**src/rtl/seg_scan_capture.sv**
```systemverilog
// Captures the hex value shown on a scanned, active-low 8-digit 7-segment bus.
// Each digit is accepted after STABLE_CYCLES identical synchronised samples.
module seg_scan_capture #(
  parameter int unsigned STABLE_CYCLES = 4
) (
  input  logic        clk,
  input  logic        rst,
  input  logic [7:0]  dataout_in,
  input  logic [7:0]  en_in,
  input  logic        clr_err,
  output logic [31:0] digits,
  output logic [7:0]  digit_valid,
  output logic [7:0]  err_flags,
  output logic        frame_done
);

  localparam logic [7:0] StableCnt = 8'(STABLE_CYCLES);

  logic [7:0]  seg_s1_q, seg_s2_q, en_s1_q, en_s2_q;
  logic [7:0]  seg_p_q, en_p_q;
  logic [7:0]  cnt_q, cnt_d;
  logic [7:0]  mask_q, mask_d;
  logic [31:0] digits_d;
  logic [7:0]  valid_d, err_d;
  logic [7:0]  sel;
  logic        one_hot, pair_same, cap;
  logic [4:0]  dec;

  // Returns {code_ok, nibble}; dp is not part of the pattern.
  function automatic logic [4:0] decode(input logic [6:0] s);
    logic [4:0] r;
    case (s)
      7'h40:   r = {1'b1, 4'h0};
      7'h79:   r = {1'b1, 4'h1};
      7'h24:   r = {1'b1, 4'h2};
      7'h30:   r = {1'b1, 4'h3};
      7'h19:   r = {1'b1, 4'h4};
      7'h12:   r = {1'b1, 4'h5};
      7'h02:   r = {1'b1, 4'h6};
      7'h78:   r = {1'b1, 4'h7};
      7'h00:   r = {1'b1, 4'h8};
      7'h18:   r = {1'b1, 4'h9};
      7'h08:   r = {1'b1, 4'hA};
      7'h03:   r = {1'b1, 4'hB};
      7'h46:   r = {1'b1, 4'hC};
      7'h21:   r = {1'b1, 4'hD};
      7'h06:   r = {1'b1, 4'hE};
      7'h0E:   r = {1'b1, 4'hF};
      default: r = 5'b0_0000;
    endcase
    return r;
  endfunction

  always_comb begin
    sel       = ~en_s2_q;
    one_hot   = (sel != 8'h00) && ((sel & (sel - 8'd1)) == 8'h00);
    pair_same = (en_s2_q == en_p_q) && (seg_s2_q == seg_p_q);
    dec       = decode(seg_s2_q[6:0]);

    if (!one_hot) begin
      cnt_d = 8'd0;
    end else if (!pair_same || cnt_q == 8'd0) begin
      cnt_d = 8'd1;
    end else if (cnt_q < StableCnt) begin
      cnt_d = cnt_q + 8'd1;
    end else begin
      cnt_d = cnt_q;
    end

    // Fires once per dwell: only on the transition into saturation.
    cap = one_hot && (cnt_d == StableCnt) && (cnt_q != StableCnt);

    digits_d = digits;
    valid_d  = digit_valid;
    err_d    = clr_err ? 8'h00 : err_flags;
    // A full mask is consumed by this edge's frame_done pulse.
    mask_d   = (mask_q == 8'hFF) ? 8'h00 : mask_q;

    for (int i = 0; i < 8; i++) begin
      if (cap && sel[i]) begin
        if (dec[4]) begin
          digits_d[4*i +: 4] = dec[3:0];
          valid_d[i]         = 1'b1;
          mask_d[i]          = 1'b1;
        end else begin
          err_d[i] = 1'b1;
        end
      end
    end
  end

  always_ff @(posedge clk or negedge rst) begin
    if (!rst) begin
      seg_s1_q    <= 8'hFF;
      seg_s2_q    <= 8'hFF;
      en_s1_q     <= 8'hFF;
      en_s2_q     <= 8'hFF;
      seg_p_q     <= 8'hFF;
      en_p_q      <= 8'hFF;
      cnt_q       <= 8'd0;
      mask_q      <= 8'h00;
      digits      <= 32'h0;
      digit_valid <= 8'h00;
      err_flags   <= 8'h00;
      frame_done  <= 1'b0;
    end else begin
      seg_s1_q    <= dataout_in;
      seg_s2_q    <= seg_s1_q;
      en_s1_q     <= en_in;
      en_s2_q     <= en_s1_q;
      seg_p_q     <= seg_s2_q;
      en_p_q      <= en_s2_q;
      cnt_q       <= cnt_d;
      mask_q      <= mask_d;
      digits      <= digits_d;
      digit_valid <= valid_d;
      err_flags   <= err_d;
      frame_done  <= (mask_q == 8'hFF);
    end
  end

endmodule

```
**config.mk**
```make
export PLATFORM = ihp-sg13g2
export DESIGN_NAME = seg_scan_capture
export DESIGN_NICKNAME = d
export VERILOG_FILES = /design/src/rtl/seg_scan_capture.sv
export SDC_FILE = /design/constraint.sdc
export NUM_CORES = 1
export LEC_CHECK = 0
export BUFFER_PORTS_ARGS = -buffer_cell sg13g2_buf_1
export CORE_ASPECT_RATIO = 1.5
export CORE_MARGIN = 25
export CORE_UTILIZATION = 55
export DETAILED_ROUTE_END_ITERATION = 10
export GPL_TIMING_DRIVEN = 0
export PLACE_DENSITY = 0.8
export SETUP_SLACK_MARGIN = 0.05
export SYNTH_ARGS = -nofsm -noshare
export SYNTH_HDL_FRONTEND = slang
export SYNTH_SLANG_ARGS = --single-unit
```
**constraint.sdc**
```tcl
create_clock -name clk -period 3.07 [get_ports clk]
set_clock_uncertainty 0.15 [all_clocks]
set_input_delay 0.1535 -clock clk [delete_from_list [all_inputs] [get_ports clk]]
set_output_delay 0.1535 -clock clk [all_outputs]
set_load 0.02 [all_outputs]
```
**ihp-sg13g2_excerpts/config.mk**
```make
# Some lines of ihp-sg13g2/config.mk
# A value set with ?= is a default, which the design's own settings replace.
export DONT_USE_CELLS += \
sg13g2_lgcp_1 \
sg13g2_sighold \
sg13g2_slgcp_1 \
sg13g2_dfrbp_2
export IO_PLACER_V ?= Metal2
export IO_PLACER_H ?= Metal3
export MIN_ROUTING_LAYER    ?= Metal2
export MAX_ROUTING_LAYER    ?= Metal5
```
**ihp-sg13g2_excerpts/tech.lef**
```lef
# Some lines of ihp-sg13g2/lef/sg13g2_tech.lef
LAYER Metal2
  TYPE ROUTING ;
  DIRECTION VERTICAL ;
  PITCH 0.48 ;
  WIDTH 0.20 ;
END Metal2
LAYER Metal3
  TYPE ROUTING ;
  DIRECTION HORIZONTAL ;
  PITCH 0.42 ;
  WIDTH 0.20 ;
END Metal3
LAYER Metal4
  TYPE ROUTING ;
  DIRECTION VERTICAL ;
  PITCH 0.48 ;
  WIDTH 0.20 ;
END Metal4
LAYER Metal5
  TYPE ROUTING ;
  DIRECTION HORIZONTAL ;
  PITCH 0.42 ;
  WIDTH 0.20 ;
END Metal5
# Some lines of ihp-sg13g2/lef/sg13g2_stdcell.lef
SITE CoreSite
  CLASS CORE ;
  SIZE 0.48 BY 3.78 ;
END CoreSite
```
**ihp-sg13g2_excerpts/setRC.tcl**
```tcl
# Some lines of ihp-sg13g2/setRC.tcl
# Resistance in kohm and capacitance in pF, per um of wire. Final timing uses extracted values instead.
set_layer_rc -layer Metal2 -resistance 2.53519E-03 -capacitance 1.69121E-04
set_layer_rc -layer Metal3 -resistance 1.54329E-03 -capacitance 1.82832E-04
set_layer_rc -layer Metal4 -resistance 6.31424E-04 -capacitance 1.66454E-04
set_layer_rc -layer Metal5 -resistance 6.84051E-04 -capacitance 8.57431E-05
set_wire_rc -signal -resistance 2.07259E-03 -capacitance 1.73072E-04
set_wire_rc -clock -resistance 2.48603E-03 -capacitance 1.44812E-04
```
**ihp-sg13g2_excerpts/cells.lib**
```liberty
/* Parts of the Liberty data used for synthesis and timing (excerpt, values as in the source).
   Cells: for some kinds of gate, the type with the most instances after synthesis of run 1. It also
   covers part of the worst setup path after layout of run 1. Some of that path's arcs have their
   delay table, in full. Of an arc's conditions, only those that set its delay on the path are kept.
   Further tables are examples, with their first few index points only. Other cells, attributes and
   tables are omitted. */
/* ihp-sg13g2/lib/sg13g2_stdcell_typ_1p20V_25C.lib */
library (sg13g2_stdcell_typ_1p20V_25C) {
  delay_model : table_lookup;
  capacitive_load_unit (1,pf);
  leakage_power_unit : "1pW";
  time_unit : "1ns";
  voltage_unit : "1V";
  nom_temperature : 25;
  nom_voltage : 1.2;
  operating_conditions (sg13g2_stdcell_typ_1p20V_25C) {
    process : 1;
    temperature : 25;
    voltage : 1.2;
  }
  lu_table_template (TIMING_DELAY_7x7ds1) {
    variable_1 : input_net_transition;
    variable_2 : total_output_net_capacitance;
  }
  power_lut_template (passive_POWER_7x1ds1) {
    variable_1 : input_transition_time;
  }
  cell (sg13g2_buf_8) {
    area : 23.5872;
    pin (X) {
      direction : "output";
      function : "A";
      max_capacitance : 2.4;
      timing () {
        related_pin : "A";
        timing_sense : positive_unate;
        timing_type : combinational;
        cell_rise (TIMING_DELAY_7x7ds1) {
          index_1 ("0.0186, 0.0966, 0.174, 0.3294, 0.6408, 1.263, 2.5074");
          index_2 ("0.001, 0.1872, 0.312, 0.5184, 0.864, 1.44, 2.4");
          values ( \
            "0.0558704, 0.128711, 0.172578, 0.244419, 0.365035, 0.565099, 0.898737", \
            "0.0936785, 0.167695, 0.211413, 0.283443, 0.403843, 0.604508, 0.938082", \
            "0.118276, 0.194256, 0.23788, 0.309986, 0.430223, 0.630608, 0.964049", \
            "0.153844, 0.234287, 0.277558, 0.348997, 0.468887, 0.668695, 1.00243", \
            "0.202884, 0.292883, 0.335451, 0.406911, 0.526009, 0.725633, 1.05896", \
            "0.269509, 0.377137, 0.419155, 0.489546, 0.608051, 0.806617, 1.13888", \
            "0.359444, 0.487487, 0.536873, 0.606497, 0.725066, 0.923544, 1.25452" \
          );
        }
      }
    }
    pin (A) {
      direction : "input";
      capacitance : 0.00856578;
      rise_capacitance : 0.00870885;
      fall_capacitance : 0.00842272;
    }
  }
  cell (sg13g2_dfrbpq_1) {
    area : 48.9888;
    cell_leakage_power : 510.516;
    pin (Q) {
      direction : "output";
      function : "IQ";
      max_capacitance : 0.3;
    }
    pin (CLK) {
      direction : "input";
      capacitance : 0.00276968;
      rise_capacitance : 0.00296935;
      fall_capacitance : 0.00253673;
      internal_power () {
        rise_power (passive_POWER_7x1ds1) {
          index_1 ("0.0186, 0.0966");
          values ( \
            "0.0110468, 0.0106605" \
          );
        }
      }
    }
    pin (D) {
      direction : "input";
      capacitance : 0.00141962;
      rise_capacitance : 0.00140953;
      fall_capacitance : 0.00142972;
    }
    pin (RESET_B) {
      direction : "input";
      capacitance : 0.00508666;
      rise_capacitance : 0.00509659;
      fall_capacitance : 0.00507838;
    }
    ff (IQ,IQN) {
      clear : "RESET_B'";
      clocked_on : "CLK";
      next_state : "D";
    }
  }
  cell (sg13g2_inv_1) {
    area : 5.4432;
    cell_leakage_power : 63.0032;
    pin (Y) {
      direction : "output";
      function : "!(A)";
      max_capacitance : 0.3;
    }
    pin (A) {
      direction : "input";
      capacitance : 0.00286745;
      rise_capacitance : 0.0029192;
      fall_capacitance : 0.00281571;
    }
  }
  cell (sg13g2_mux2_1) {
    area : 18.144;
    cell_leakage_power : 246.339;
    pin (X) {
      direction : "output";
      function : "(!S*A0)+(S*A1)";
      max_capacitance : 0.3;
      timing () {
        related_pin : "S";
        timing_sense : negative_unate;
        timing_type : combinational;
        when : "(A0 * !A1)";
        cell_fall (TIMING_DELAY_7x7ds1) {
          index_1 ("0.0186, 0.0966, 0.174, 0.3294, 0.6408, 1.263, 2.5074");
          index_2 ("0.001, 0.0234, 0.039, 0.0648, 0.108, 0.18, 0.3");
          values ( \
            "0.138607, 0.204684, 0.240811, 0.299048, 0.395457, 0.555442, 0.821987", \
            "0.171992, 0.237997, 0.274246, 0.332492, 0.428918, 0.58914, 0.855724", \
            "0.193266, 0.259153, 0.295551, 0.353757, 0.450214, 0.610351, 0.876965", \
            "0.223782, 0.289763, 0.326061, 0.384371, 0.480781, 0.640974, 0.90745", \
            "0.268417, 0.334422, 0.370815, 0.429111, 0.525507, 0.685743, 0.952196", \
            "0.330238, 0.396961, 0.433315, 0.491585, 0.588106, 0.748273, 1.01484", \
            "0.412935, 0.481315, 0.517845, 0.576458, 0.672935, 0.833431, 1.0999" \
          );
        }
      }
    }
    pin (A0) {
      direction : "input";
      capacitance : 0.00278055;
      rise_capacitance : 0.00282301;
      fall_capacitance : 0.00273808;
    }
    pin (A1) {
      direction : "input";
      capacitance : 0.00288461;
      rise_capacitance : 0.0029269;
      fall_capacitance : 0.00284232;
    }
    pin (S) {
      direction : "input";
      capacitance : 0.00505031;
      rise_capacitance : 0.00509659;
      fall_capacitance : 0.00500403;
    }
  }
  cell (sg13g2_o21ai_1) {
    area : 9.072;
    cell_leakage_power : 126.64;
    pin (Y) {
      direction : "output";
      function : "!((A1+A2)*B1)";
      max_capacitance : 0.3;
    }
    pin (A1) {
      direction : "input";
      capacitance : 0.00337155;
      rise_capacitance : 0.00346418;
      fall_capacitance : 0.00327892;
    }
    pin (A2) {
      direction : "input";
      capacitance : 0.0033406;
      rise_capacitance : 0.00352754;
      fall_capacitance : 0.00315366;
    }
    pin (B1) {
      direction : "input";
      capacitance : 0.00320963;
      rise_capacitance : 0.00329962;
      fall_capacitance : 0.00311964;
    }
  }
  cell (sg13g2_xor2_1) {
    area : 14.5152;
    cell_leakage_power : 184.817;
    pin (X) {
      direction : "output";
      function : "(A^B)";
      max_capacitance : 0.3;
    }
    pin (A) {
      direction : "input";
      capacitance : 0.00574527;
      rise_capacitance : 0.00581365;
      fall_capacitance : 0.00567688;
    }
    pin (B) {
      direction : "input";
      capacitance : 0.00513561;
      rise_capacitance : 0.00521677;
      fall_capacitance : 0.00505445;
    }
  }
}
```
# Word level (Yosys, flattened, before mapping)
# Index checks and enable logic that the tools add are counted.
[totals] regBits=113 input_bits=19
[classes] n_reduce_logical=26 mux=38 n_addsub=2 order_cmp=1 bitwise=2 n_eq_ne=20
[ops] operator="$pmux W5 S16" n=1
[ops] operator="$mux W8" n=5
[ops] operator="$mux W1" n=32
[ops] operator="$eq A7 B7 Y1 const B" n=4
[ops] operator="$eq A7 B5 Y1 const B" n=3
[ops] operator="$eq A7 B6 Y1 const B" n=3
[ops] operator="$eq A8 B8 Y1" n=2
[ops] operator="$logic_not A8 Y1" n=2
[ops] operator="$reduce_and A2 Y1" n=8
[ops] operator="$eq A7 B2 Y1 const B" n=2
[ops] operator="$eq A7 B4 Y1 const B" n=2
[ops] operator="$logic_and A1 B1 Y1" n=12
[ops] operator="$add A8 B1 Y8 const B" n=1
[ops] operator="$and A8 B8 Y8" n=1
[ops] operator="$eq A8 B3 Y1 const B" n=1
[ops] operator="$eq A8 B8 Y1 const B" n=1
[ops] operator="$lt A8 B3 Y1 const B" n=1
[ops] operator="$ne A8 B3 Y1 const B" n=1
[ops] operator="$not A8 Y8" n=1
[ops] operator="$reduce_bool A8 Y1" n=1
[ops] operator="$sub A8 B1 Y8 const B" n=1
[ops] operator="$eq A7 B3 Y1 const B" n=1
[ops] operator="$logic_not A7 Y1" n=1
[ops] operator="$logic_not A1 Y1" n=1
[ops] operator="$logic_or A1 B1 Y1" n=1

# Logic depth before layout (Yosys ltp)
# Gate-level depths: netlist of run 1.
[logic_depth] ltp_word=11 depth_mapped=9 depth_no_buf=6

# Least setup slack after synthesis of run 1
# Ideal clock, no wire load.
[synth_timing] path_kind="flip-flop to flip-flop" startpoint="register seg_s2_q[6]" endpoint="register digits[24]" required_ps=2798 setup_time_ps=122 arrival_time_ps=1335 stages_incl_launch_ff=10 setup_slack_ps=1462 cell_sequence="dfrbpq_1 buf_8 xor2_1 nor4_2 and4_1 buf_8 buf_16 nand3_1 nor3_2 mux2_1"
[synth_via] elab_chain_len=11
[synth_rtl] element="start: declaration" line="19" source="logic [7:0] seg_s1_q, seg_s2_q, en_s1_q, en_s2_q;"
[synth_rtl] element="start signal: assignment" line="108" source="seg_s2_q <= seg_s1_q;"
[synth_rtl] element="$eq A8 B8 Y1" line="57" source="pair_same = (en_s2_q == en_p_q) && (seg_s2_q == seg_p_q);"
[synth_rtl] element="$logic_and A1 B1 Y1" line="57"
[synth_rtl] element="$logic_not A1 Y1" line="62" source="end else if (!pair_same || cnt_q == 8'd0) begin"
[synth_rtl] element="$logic_or A1 B1 Y1" line="62"
[synth_rtl] element="$mux W8" line="62"
[synth_rtl] element="$mux W8" line="60" source="if (!one_hot) begin"
[synth_rtl] element="$eq A8 B3 Y1" line="71" source="cap = one_hot && (cnt_d == StableCnt) && (cnt_q != StableCnt);"
[synth_rtl] element="$logic_and A1 B1 Y1 (2 in a row)" line="71"
[synth_rtl] element="$logic_and A1 B1 Y1" line="80" source="if (cap && sel[i]) begin"
[synth_rtl] element="$reduce_and A2 Y1 (no source line)"
[synth_rtl] element="end signal: assignment" line="115" source="digits <= digits_d;"
[synth_rtl] element="end: declaration" line="11" source="output logic [31:0] digits,"
# Several ways; a longest one is shown, not always the timed one.
# A chain may end at the register's enable or synchronous reset.

# Final worst setup path of run 1
[layout_timing] startpoint="register seg_s2_q[6]" endpoint="register digits[26]"
# The elaborated chain is that of the path after synthesis.

# Use of the excerpt's cells after synthesis of run 1
[synth_cell_usage] lib_cell="dfrbpq_1" n=113 total_area_um2=5535.7
[synth_cell_usage] lib_cell="inv_1" n=29 total_area_um2=157.9
[synth_cell_usage] lib_cell="mux2_1" n=24 total_area_um2=435.5
[synth_cell_usage] lib_cell="o21ai_1" n=24 total_area_um2=217.7
[synth_cell_usage] lib_cell="xor2_1" n=19 total_area_um2=275.8
[synth_cell_usage] lib_cell="buf_8" n=2 total_area_um2=47.2
[synth_cell_usage] lib_cell="types not in the excerpt (28)" n=166 total_area_um2=1812.4
[synth_cell_usage] lib_cell="all cells" n=377 total_area_um2=8482.1

# Slew, load and delay along the final worst setup path of run 1
# Extracted parasitics: loads include the wires, and delays are computed at the effective capacitance, not at the whole load.
[layout_launch] path_kind="flip-flop to flip-flop" launch_clock_arrival_ns=0.3586
[layout_path_arcs] lib_cell="dfrbpq_1" pins="CLK -> Q" edge_in_out="rise -> rise" input_wire_delay_ns=0.0000 in_slew_ns=0.0219 fanout=2 load_pF=0.0113 cell_delay_ns=0.1879 out_arrival_ns=0.5464
[layout_path_arcs] lib_cell="buf_8" pins="A -> X" edge_in_out="rise -> rise" input_wire_delay_ns=0.0001 in_slew_ns=0.0550 fanout=2 load_pF=0.0071 cell_delay_ns=0.0759 out_arrival_ns=0.6225
[layout_path_arcs] lib_cell="buf_1" pins="A -> X" edge_in_out="rise -> rise" input_wire_delay_ns=0.0000 in_slew_ns=0.0190 fanout=8 load_pF=0.0367 cell_delay_ns=0.1524 out_arrival_ns=0.7750
[layout_path_arcs] lib_cell="xor2_1" pins="B -> X" edge_in_out="rise -> fall" input_wire_delay_ns=0.0002 in_slew_ns=0.1547 fanout=1 load_pF=0.0077 cell_delay_ns=0.1187 out_arrival_ns=0.8939
[layout_path_arcs] lib_cell="nor4_2" pins="A -> Y" edge_in_out="fall -> rise" input_wire_delay_ns=0.0001 in_slew_ns=0.0838 fanout=2 load_pF=0.0114 cell_delay_ns=0.1947 out_arrival_ns=1.0887
[layout_path_arcs] lib_cell="and4_1" pins="D -> X" edge_in_out="rise -> rise" input_wire_delay_ns=0.0001 in_slew_ns=0.1559 fanout=1 load_pF=0.0097 cell_delay_ns=0.2159 out_arrival_ns=1.3047
[layout_path_arcs] lib_cell="buf_8" pins="A -> X" edge_in_out="rise -> rise" input_wire_delay_ns=0.0001 in_slew_ns=0.0638 fanout=8 load_pF=0.0499 cell_delay_ns=0.0969 out_arrival_ns=1.4016
[layout_path_arcs] lib_cell="buf_16" pins="A -> X" edge_in_out="rise -> rise" input_wire_delay_ns=0.0002 in_slew_ns=0.0383 fanout=3 load_pF=0.0174 cell_delay_ns=0.0687 out_arrival_ns=1.4706
[layout_path_arcs] lib_cell="buf_1" pins="A -> X" edge_in_out="rise -> rise" input_wire_delay_ns=0.0003 in_slew_ns=0.0193 fanout=8 load_pF=0.0284 cell_delay_ns=0.1293 out_arrival_ns=1.6002
[layout_path_arcs] lib_cell="nand3_1" pins="B -> Y" edge_in_out="rise -> fall" input_wire_delay_ns=0.0004 in_slew_ns=0.1214 fanout=2 load_pF=0.0173 cell_delay_ns=0.1927 out_arrival_ns=1.7933
[layout_path_arcs] lib_cell="nor3_2" pins="C -> Y" edge_in_out="fall -> rise" input_wire_delay_ns=0.0003 in_slew_ns=0.1754 fanout=6 load_pF=0.0426 cell_delay_ns=0.2920 out_arrival_ns=2.0856
[layout_path_arcs] lib_cell="mux2_1" pins="S -> X" edge_in_out="rise -> fall" input_wire_delay_ns=0.0017 in_slew_ns=0.3042 fanout=1 load_pF=0.0035 cell_delay_ns=0.2262 out_arrival_ns=2.3135
[layout_path_end] arrival_time_ns=2.3135 required_ns=3.1584 setup_slack_ns=0.8449

==> results of run 1 <==
[what timing repair did]
item / 4_1_cts / 5_1_grt
hold endpoints to repair: 24 / 0
endpoints found under the setup margin: 0 / 0
resized for setup: 0 / 0
hold buffers: 17 / 0
[path summary, 6_finish.rpt]
kind / slack [ns] / endpoint / cells after the start / from
worst max register to register: 0.84 / digits[26] / 11 / seg_s2_q[6]
worst min register to register: 0.04 / en_s2_q[3] / 0 / en_s1_q[3]
max in group asynchronous: 1.65 / seg_s1_q[1] / 7 / rst
min in group asynchronous: 0.13 / en_s2_q[7] / 3 / rst
worst min-delay path: 0.04 / en_s2_q[3] / 0 / en_s1_q[3]
worst max-delay path: 0.84 / digits[26] / 11 / seg_s2_q[6]
[metal layers]
metal	up-vias	track usage	part of all wire
Metal1	1742	-	-
Metal2	1565	0.203	0.55
Metal3	146	0.0983	0.39
Metal4	2	0.00160	0.058
Metal5	-	0	0.00038
[metrics by stage]
| stage | setup WS [ns] | instance area [um^2] | cells |
|---|---|---|---|
| final | 0.845 | 11100 | 559 |
| after CTS | 0.855 | 11100 | 559 |
| after detailed placement | 0.898 | 9220 | 478 |
| after floorplan | 1.46 | 8480 | 377 |
| after global routing | 0.711 | 11100 | 559 |
| after global placement | 0.0212 | 8970 | 444 |
[area by class of cell]
cell class / instances / area, um^2 / area share
Buffer: 18 / 230 / 0.0208
Clock buffer: 49 / 1500 / 0.136
Clock inverter: 15 / 81.6 / 0.00737
Inverter: 29 / 158 / 0.0142
Multi-Input combinational cell: 217 / 2560 / 0.231
Sequential cell: 113 / 5540 / 0.500
Timing Repair Buffer: 118 / 1010 / 0.0912
[cells by family after synthesis]
family | count (synthesis)
xor+xnor | 21
compound gates | 47
flops | 113
mux | 24
buf+inv | 47
simple gates | 125
[registers in the layout (all words and copies together) (netlist names)]
| register | count |
|---|---|
| digits | 32 |
| cnt_q | 8 |
| digit_valid | 8 |
| en_p_q | 8 |
| en_s1_q | 8 |
| en_s2_q | 8 |
| err_flags | 8 |
| mask_q | 8 |
| seg_p_q | 8 |
| seg_s1_q | 8 |
| seg_s2_q | 8 |
| frame_done | 1 |
[report_power, final]
part           internal, uW  switching, uW
Clock                  1550            577
Combinational          45.5           58.4
Sequential             2000           15.0
[critical path: cells and delay by family, from the launching register on]
family                 cells  cell delay [ns]
AND/OR/NAND/NOR            4             0.89
buffers and inverters      5             0.53
multiplexers               1             0.23
flip-flops                 1             0.19
XOR/XNOR                   1             0.12
[cell usage in the layout (no fill, tap or decap), drive strengths merged, types with 5 or more instances in the layout]
| master | instances |
|---|---|
| and3 | 9 |
| nor2 | 10 |
| nand2b | 12 |
| nand3 | 12 |
| dfrbpq | 113 |
| and2 | 10 |
| nand2 | 10 |
| or2 | 12 |
| a21oi | 7 |
| a22oi | 5 |
| o21ai | 24 |
| nor4 | 11 |
| nor3 | 14 |
| dlygate4sd3 | 17 |
| mux2 | 24 |
| buf | 168 |
| inv | 44 |
| nand4 | 13 |
| nor2b | 5 |
| xor2 | 19 |
| a21o | 10 |
[cells in the mapped netlist, types with 2 or more instances]
master	instances
buf_1	8
or2_1	12
dfrbpq_1	113
and3_1	9
xor2_1	19
buf_4	3
nand3_1	12
a21oi_1	7
and4_1	2
a21o_1	10
nand3b_1	2
nor4_1	6
and2_1	10
nor3_2	10
nand4_1	13
nor3_1	4
nand2b_1	12
inv_1	29
a22oi_1	5
nor2_1	9
o21ai_1	24
mux2_1	24
or4_1	2
nor2b_1	4
nor4_2	5
nand2_1	10
xnor2_1	2
buf_8	2
buf_2	4
==> results.json, run 1 <==
{
  "dp_hpwl_um": 11200,
  "syn_to_final_growth_pct": 30.6,
  "yosysUniqueCellTypes": 34,
  "ant_nets": 0,
  "fillers": 556,
  "finalSetupTns_ns": 0,
  "drv_cap": 0,
  "synth.avg_cell_area_um2": 22.5,
  "path_cells": "buf_8 > buf_1 > xor2_1 > nor4_2 > and4_1 > buf_8 > buf_16 > buf_1 > nand3_1 > nor3_2 > mux2_1",
  "gp_congestion": 0.547,
  "cp-start-kind": "flop",
  "fin_util": 0.746,
  "drt_drc_violations_left": 0,
  "setup_violations": 0,
  "vias": 3455,
  "power_uw": 4250,
  "synth_comb_area_leader": "simple AND/OR/NAND/NOR gates",
  "tritoncts": "built",
  "path_max_fanout": 8,
  "yosysTopAreaCellShare": 0.653,
  "whs_ns": 0.0382,
  "drive_gt1_frac": 0.136,
  "n_antenna_cell": 0,
  "fin_crit_ns": 2.23,
  "finalNetCount": 565,
  "synth-compound-area-share": 0.0562,
  "cts.clk_slew.worst_paths_ns": 0.02,
  "violations": "max-fanout violations",
  "hold_class": "flop to flop",
  "antenna_found_initial": 0,
  "dr.pass1.iters": 4,
  "syn_inst": 377,
  "tap_cells": 0,
  "synth-main-ff-cell": "dfrbpq_1",
  "yosys.area_share.xor_xnor": 0.0359,
  "synthMuxAreaShare": 0.0513,
  "fmax_mhz": 449,
  "die_y_um": 202,
  "cts_setup_buffers": 0,
  "slew_violations": 0,
  "grt-ovfl-total": 0,
  "io_buffer_count": 67,
  "wl_metal3_um": 6200,
  "wl_metal4_um": 932,
  "grt_pass1_vias": 3543,
  "max-vdd-ir-drop_mv": 3.55,
  "max-slew-margin-rel": 0.878,
  "critPathSlowestCell": "nor3_2",
  "yosysTopAreaCell": "dfrbpq_1",
  "hold_viol_final": 0,
  "crit_type": "flop to flop",
  "p_leak_uw": 0.340,
  "period_share": 0.725,
  "cts_max_path_buffers": 3,
  "grt_first_pass_wirelength_um": 25000,
  "seq_area_frac_synth": 0.653,
  "powerDensity_mw_per_mm2": 384,
  "synth_top_cells_by_area": "dfrbpq_1 65%, mux2_1 5.1%, xor2_1 3.3%",
  "cts_made_buffers": 49,
  "yosysWarnings": 1,
  "dieArea_mm2": 0.0306,
  "drv_fanout": 1,
  "cts_root_buf": "buf_8",
  "synth.net_count": 396,
  "rsz0062_at_grt": "false",
  "end_kind": "flop",
  "htreeDepth": 5,
  "yosys.area_share.simple": 0.158,
  "clkLatencyLatePin_ns": 0.36,
  "slowest_delay_ns": 0.29,
  "status": "complete, but fails checks",
  "core_area_mm2": 0.0149,
  "ys_ff_latch": 113,
  "totalWireLength_um": 16000,
  "grt_max_degree": 17,
  "worstMarginPinSlew_ns": 0.305,
  "initial_core_util": 0.571,
  "drt-metal2-wl_um": 8840,
  "synth_area_mm2": 0.00848,
  "required_ns": 3.16,
  "cp.arrival_ns": 2.31,
  "wl_per_cell_um": 28.6,
  "die_x_um": 151,
  "vias_per_cell": 6.18,
  "clock_sinks": 113,
  "io_pins": 68,
  "num_rows": 39,
  "grt_use_total": 0.0727,
  "drtIter0Drc": 264
}
Note: power is estimated with default switching activity, not from simulation.
==> run 2: changes to the inputs <==
ABC_AREA = 1   (was not set)
CORE_UTILIZATION = 51   (was 55)
PLACE_DENSITY = 0.77   (was 0.8)
clock period = 1.8 ns   (was 3.07 ns; I/O delays follow)
==> run 2 against run 1 <==
The flow finishes with violations (max-fanout violations, negative setup slack). Critical endpoint is now digits[12]. Largest cell class unchanged. Routed wire length is 42% higher. Synthesized area increased by 3.4%. Non-clock buffer count grew 52. Synthesized cell count grew 31%. Combinational power grew to 2.5 times the previous value. Worst hold slack lost 0.00080 ns. Critical path depth rose by 7. Final cell count is 30% higher.
==> results.json, run 2 <==
{
  "status": "complete, but fails checks",
  "violations": "max-fanout violations, negative setup slack",
  "dieArea_mm2": 0.0331,
  "n_antenna_cell": 0,
  "antenna_found_initial": 0,
  "synth_top_cells_by_area": "dfrbpq_1 63%, nand2_1 10%, nand4_1 4.3%",
  "final_common_cell": "buf_1",
  "grt_first_pass_wirelength_um": 31900,
  "hold_viol_final": 0,
  "fin_crit_ns": 2.26,
  "vias_per_cell": 6.59,
  "period_share": 1.25,
  "cp-start-kind": "flop",
  "num_rows": 42,
  "wl_per_cell_um": 31.2,
  "seq_area_frac_synth": 0.631,
  "required_ns": 1.90,
  "end_kind": "flop",
  "synthTopCellsByCount": "124 x nand2_1, 113 x dfrbpq_1, 57 x inv_1, 35 x nand4_1, 34 x nor2_1",
  "largest_reg_flops": 32,
  "die_y_um": 211,
  "clock_sinks": 113,
  "drtIter0Drc": 533,
  "yosysUniqueCellTypes": 22,
  "dp_hpwl_um": 12600,
  "cts_max_path_buffers": 3,
  "fillers": 618,
  "synth_most_common_cell": "nand2_1",
  "placed_cells": 599,
  "htreeDepth": 5,
  "grt-ovfl-total": 0,
  "yosysTopAreaCellShare": 0.631,
  "initial_core_util": 0.519,
  "wl_metal3_um": 8010,
  "drv_cap": 0,
  "max-slew-margin-rel": 0.853,
  "dr.pass1.iters": 5,
  "final_area_mm2": 0.0125,
  "ys_ff_latch": 113,
  "crit_type": "flop to flop",
  "syn_to_final_growth_pct": 42.6,
  "path_max_fanout": 8,
  "place_area_mm2": 0.00953,
  "io_pins": 68,
  "drive_gt1_frac": 0.232,
  "cts_root_buf": "buf_8",
  "rsz0062_at_grt": "true",
  "tap_cells": 0,
  "max-vdd-ir-drop_mv": 6.69,
  "yosysWarnings": 1,
  "tritoncts": "built",
  "drt-metal2-wl_um": 11500,
  "yosysTopAreaCell": "dfrbpq_1",
  "mostFrequentLayoutCells": "119 x buf_1, 110 x dfrbpq_1, 80 x nand2_1",
  "powerDensity_mw_per_mm2": 591,
  "syn_inst": 495,
  "cts_made_buffers": 49,
  "synth_area_mm2": 0.00877,
  "drt_drc_violations_left": 0,
  "hold_class": "flop to flop",
  "cp.arrival_ns": 2.35,
  "whs_ns": 0.0374,
  "regMostFlops": "digits",
  "finalNetCount": 734,
  "core_area_mm2": 0.0169,
  "power_uw": 7400,
  "ant_nets": 0,
  "synth.net_count": 514,
  "fmax_mhz": 443,
  "worstMarginPinSlew_ns": 0.369,
  "synth-main-ff-cell": "dfrbpq_1",
  "totalWireLength_um": 22700,
  "fin_ws_ns": -0.456,
  "finalSetupTns_ns": -22.77,
  "grt_use_total": 0.0872,
  "drv_fanout": 1,
  "slew_violations": 0,
  "p_leak_uw": 0.412,
  "gp_congestion": 0.536,
  "cts.clk_slew.worst_paths_ns": 0.03,
  "die_x_um": 157,
  "synth.avg_cell_area_um2": 17.7,
  "setup_violations": 57,
  "wl_metal4_um": 3190,
  "io_buffer_count": 67,
  "instances_no_fill": 728,
  "clkLatencyLatePin_ns": 0.37,
  "grt_max_degree": 17,
  "grt_pass1_vias": 4453,
  "vias": 4794
}
## run 2: changes by cell type after synthesis, sizes merged, moves of 14 or more
cell   delta
inv      +29
mux2     -24
nor2     +25
xor2     -17
nand4    +22
xnor2    +14
nand2   +114
## run 2: final cells by class
cell class / instances / area, um^2 / share of cell area
Clock buffer: 49 / 1500 / 0.120
Multi-Input combinational cell: 305 / 2890 / 0.231
Inverter: 58 / 330 / 0.0264
Sequential cell: 113 / 5540 / 0.443
Timing Repair Buffer: 169 / 1790 / 0.143
Buffer: 19 / 376 / 0.0300
Clock inverter: 15 / 81.6 / 0.00652
## run 2: through the flow
step           utilization  worst slack, ns
5_1_grt              0.740           -0.583
3_3_place_gp         0.547            -1.20
4_1_cts              0.724           -0.197
2_1_floorplan            -            0.176
3_5_place_dp         0.563           -0.737
6_report             0.740           -0.456
## run 2: worst paths after layout
path	start	to	slack (ns)	cells after the start
setup / recovery	en_s2_q[1]	digits[12]	-0.46	18
hold / removal	en_s1_q[1]	en_s2_q[1]	0.04	0
setup reg to reg	en_s2_q[1]	digits[12]	-0.46	18
hold reg to reg	en_s1_q[1]	en_s2_q[1]	0.04	0
max in group asynchronous	rst	digits[15]	0.49	5
min in group asynchronous	rst	digits[30]	0.31	3
## run 2: timing repair
item | CTS | global route
endpoints found under the hold margin | 28 | 0
hold buffers | 18 | 0
endpoints found under the setup margin | 56 | 61
resized for setup | 83 | 41
setup buffers | 37 | 15
pin swaps | 34 | 17
## run 2: logic make-up (layout without fill, tap and decap cells)
group           Yosys count  in the layout  synth area share
buf+inv                  77            310            0.0651
simple gates            266            266             0.252
xor+xnor                 18             18            0.0298
compound gates           21             21            0.0217
flops                   113            113             0.631
## run 2: worst max-delay path: stages (launching register included)
cell and delay (ns):
dfrbpq_2 0.19, buf_8 0.08, buf_16 0.07, nor2_2 0.12, nand3_1 0.17, nor2_1 0.10
nand2_1 0.13, nor2_2 0.09, nor3_2 0.05, buf_1 0.08, nand2_1 0.07, nand2_1 0.09
nor3_2 0.17, buf_8 0.14, buf_16 0.08, buf_16 0.07, buf_16 0.07, nand4_1 0.13
nand2_2 0.07
## run 2: power breakdown
group          internal (uW)  switching [uW]  total (uW)
clock                   2650            1040        3700
combinational            109             156         265
sequential              3420            21.6        3440
## run 2: per-layer routing
metal   up-vias  global-route usage  share of wire
Metal4        5              0.0161           0.14
Metal2     2227               0.239           0.50
Metal3      411               0.109           0.35
Metal5        -                   0         0.0015
Metal1     2151                   -              -
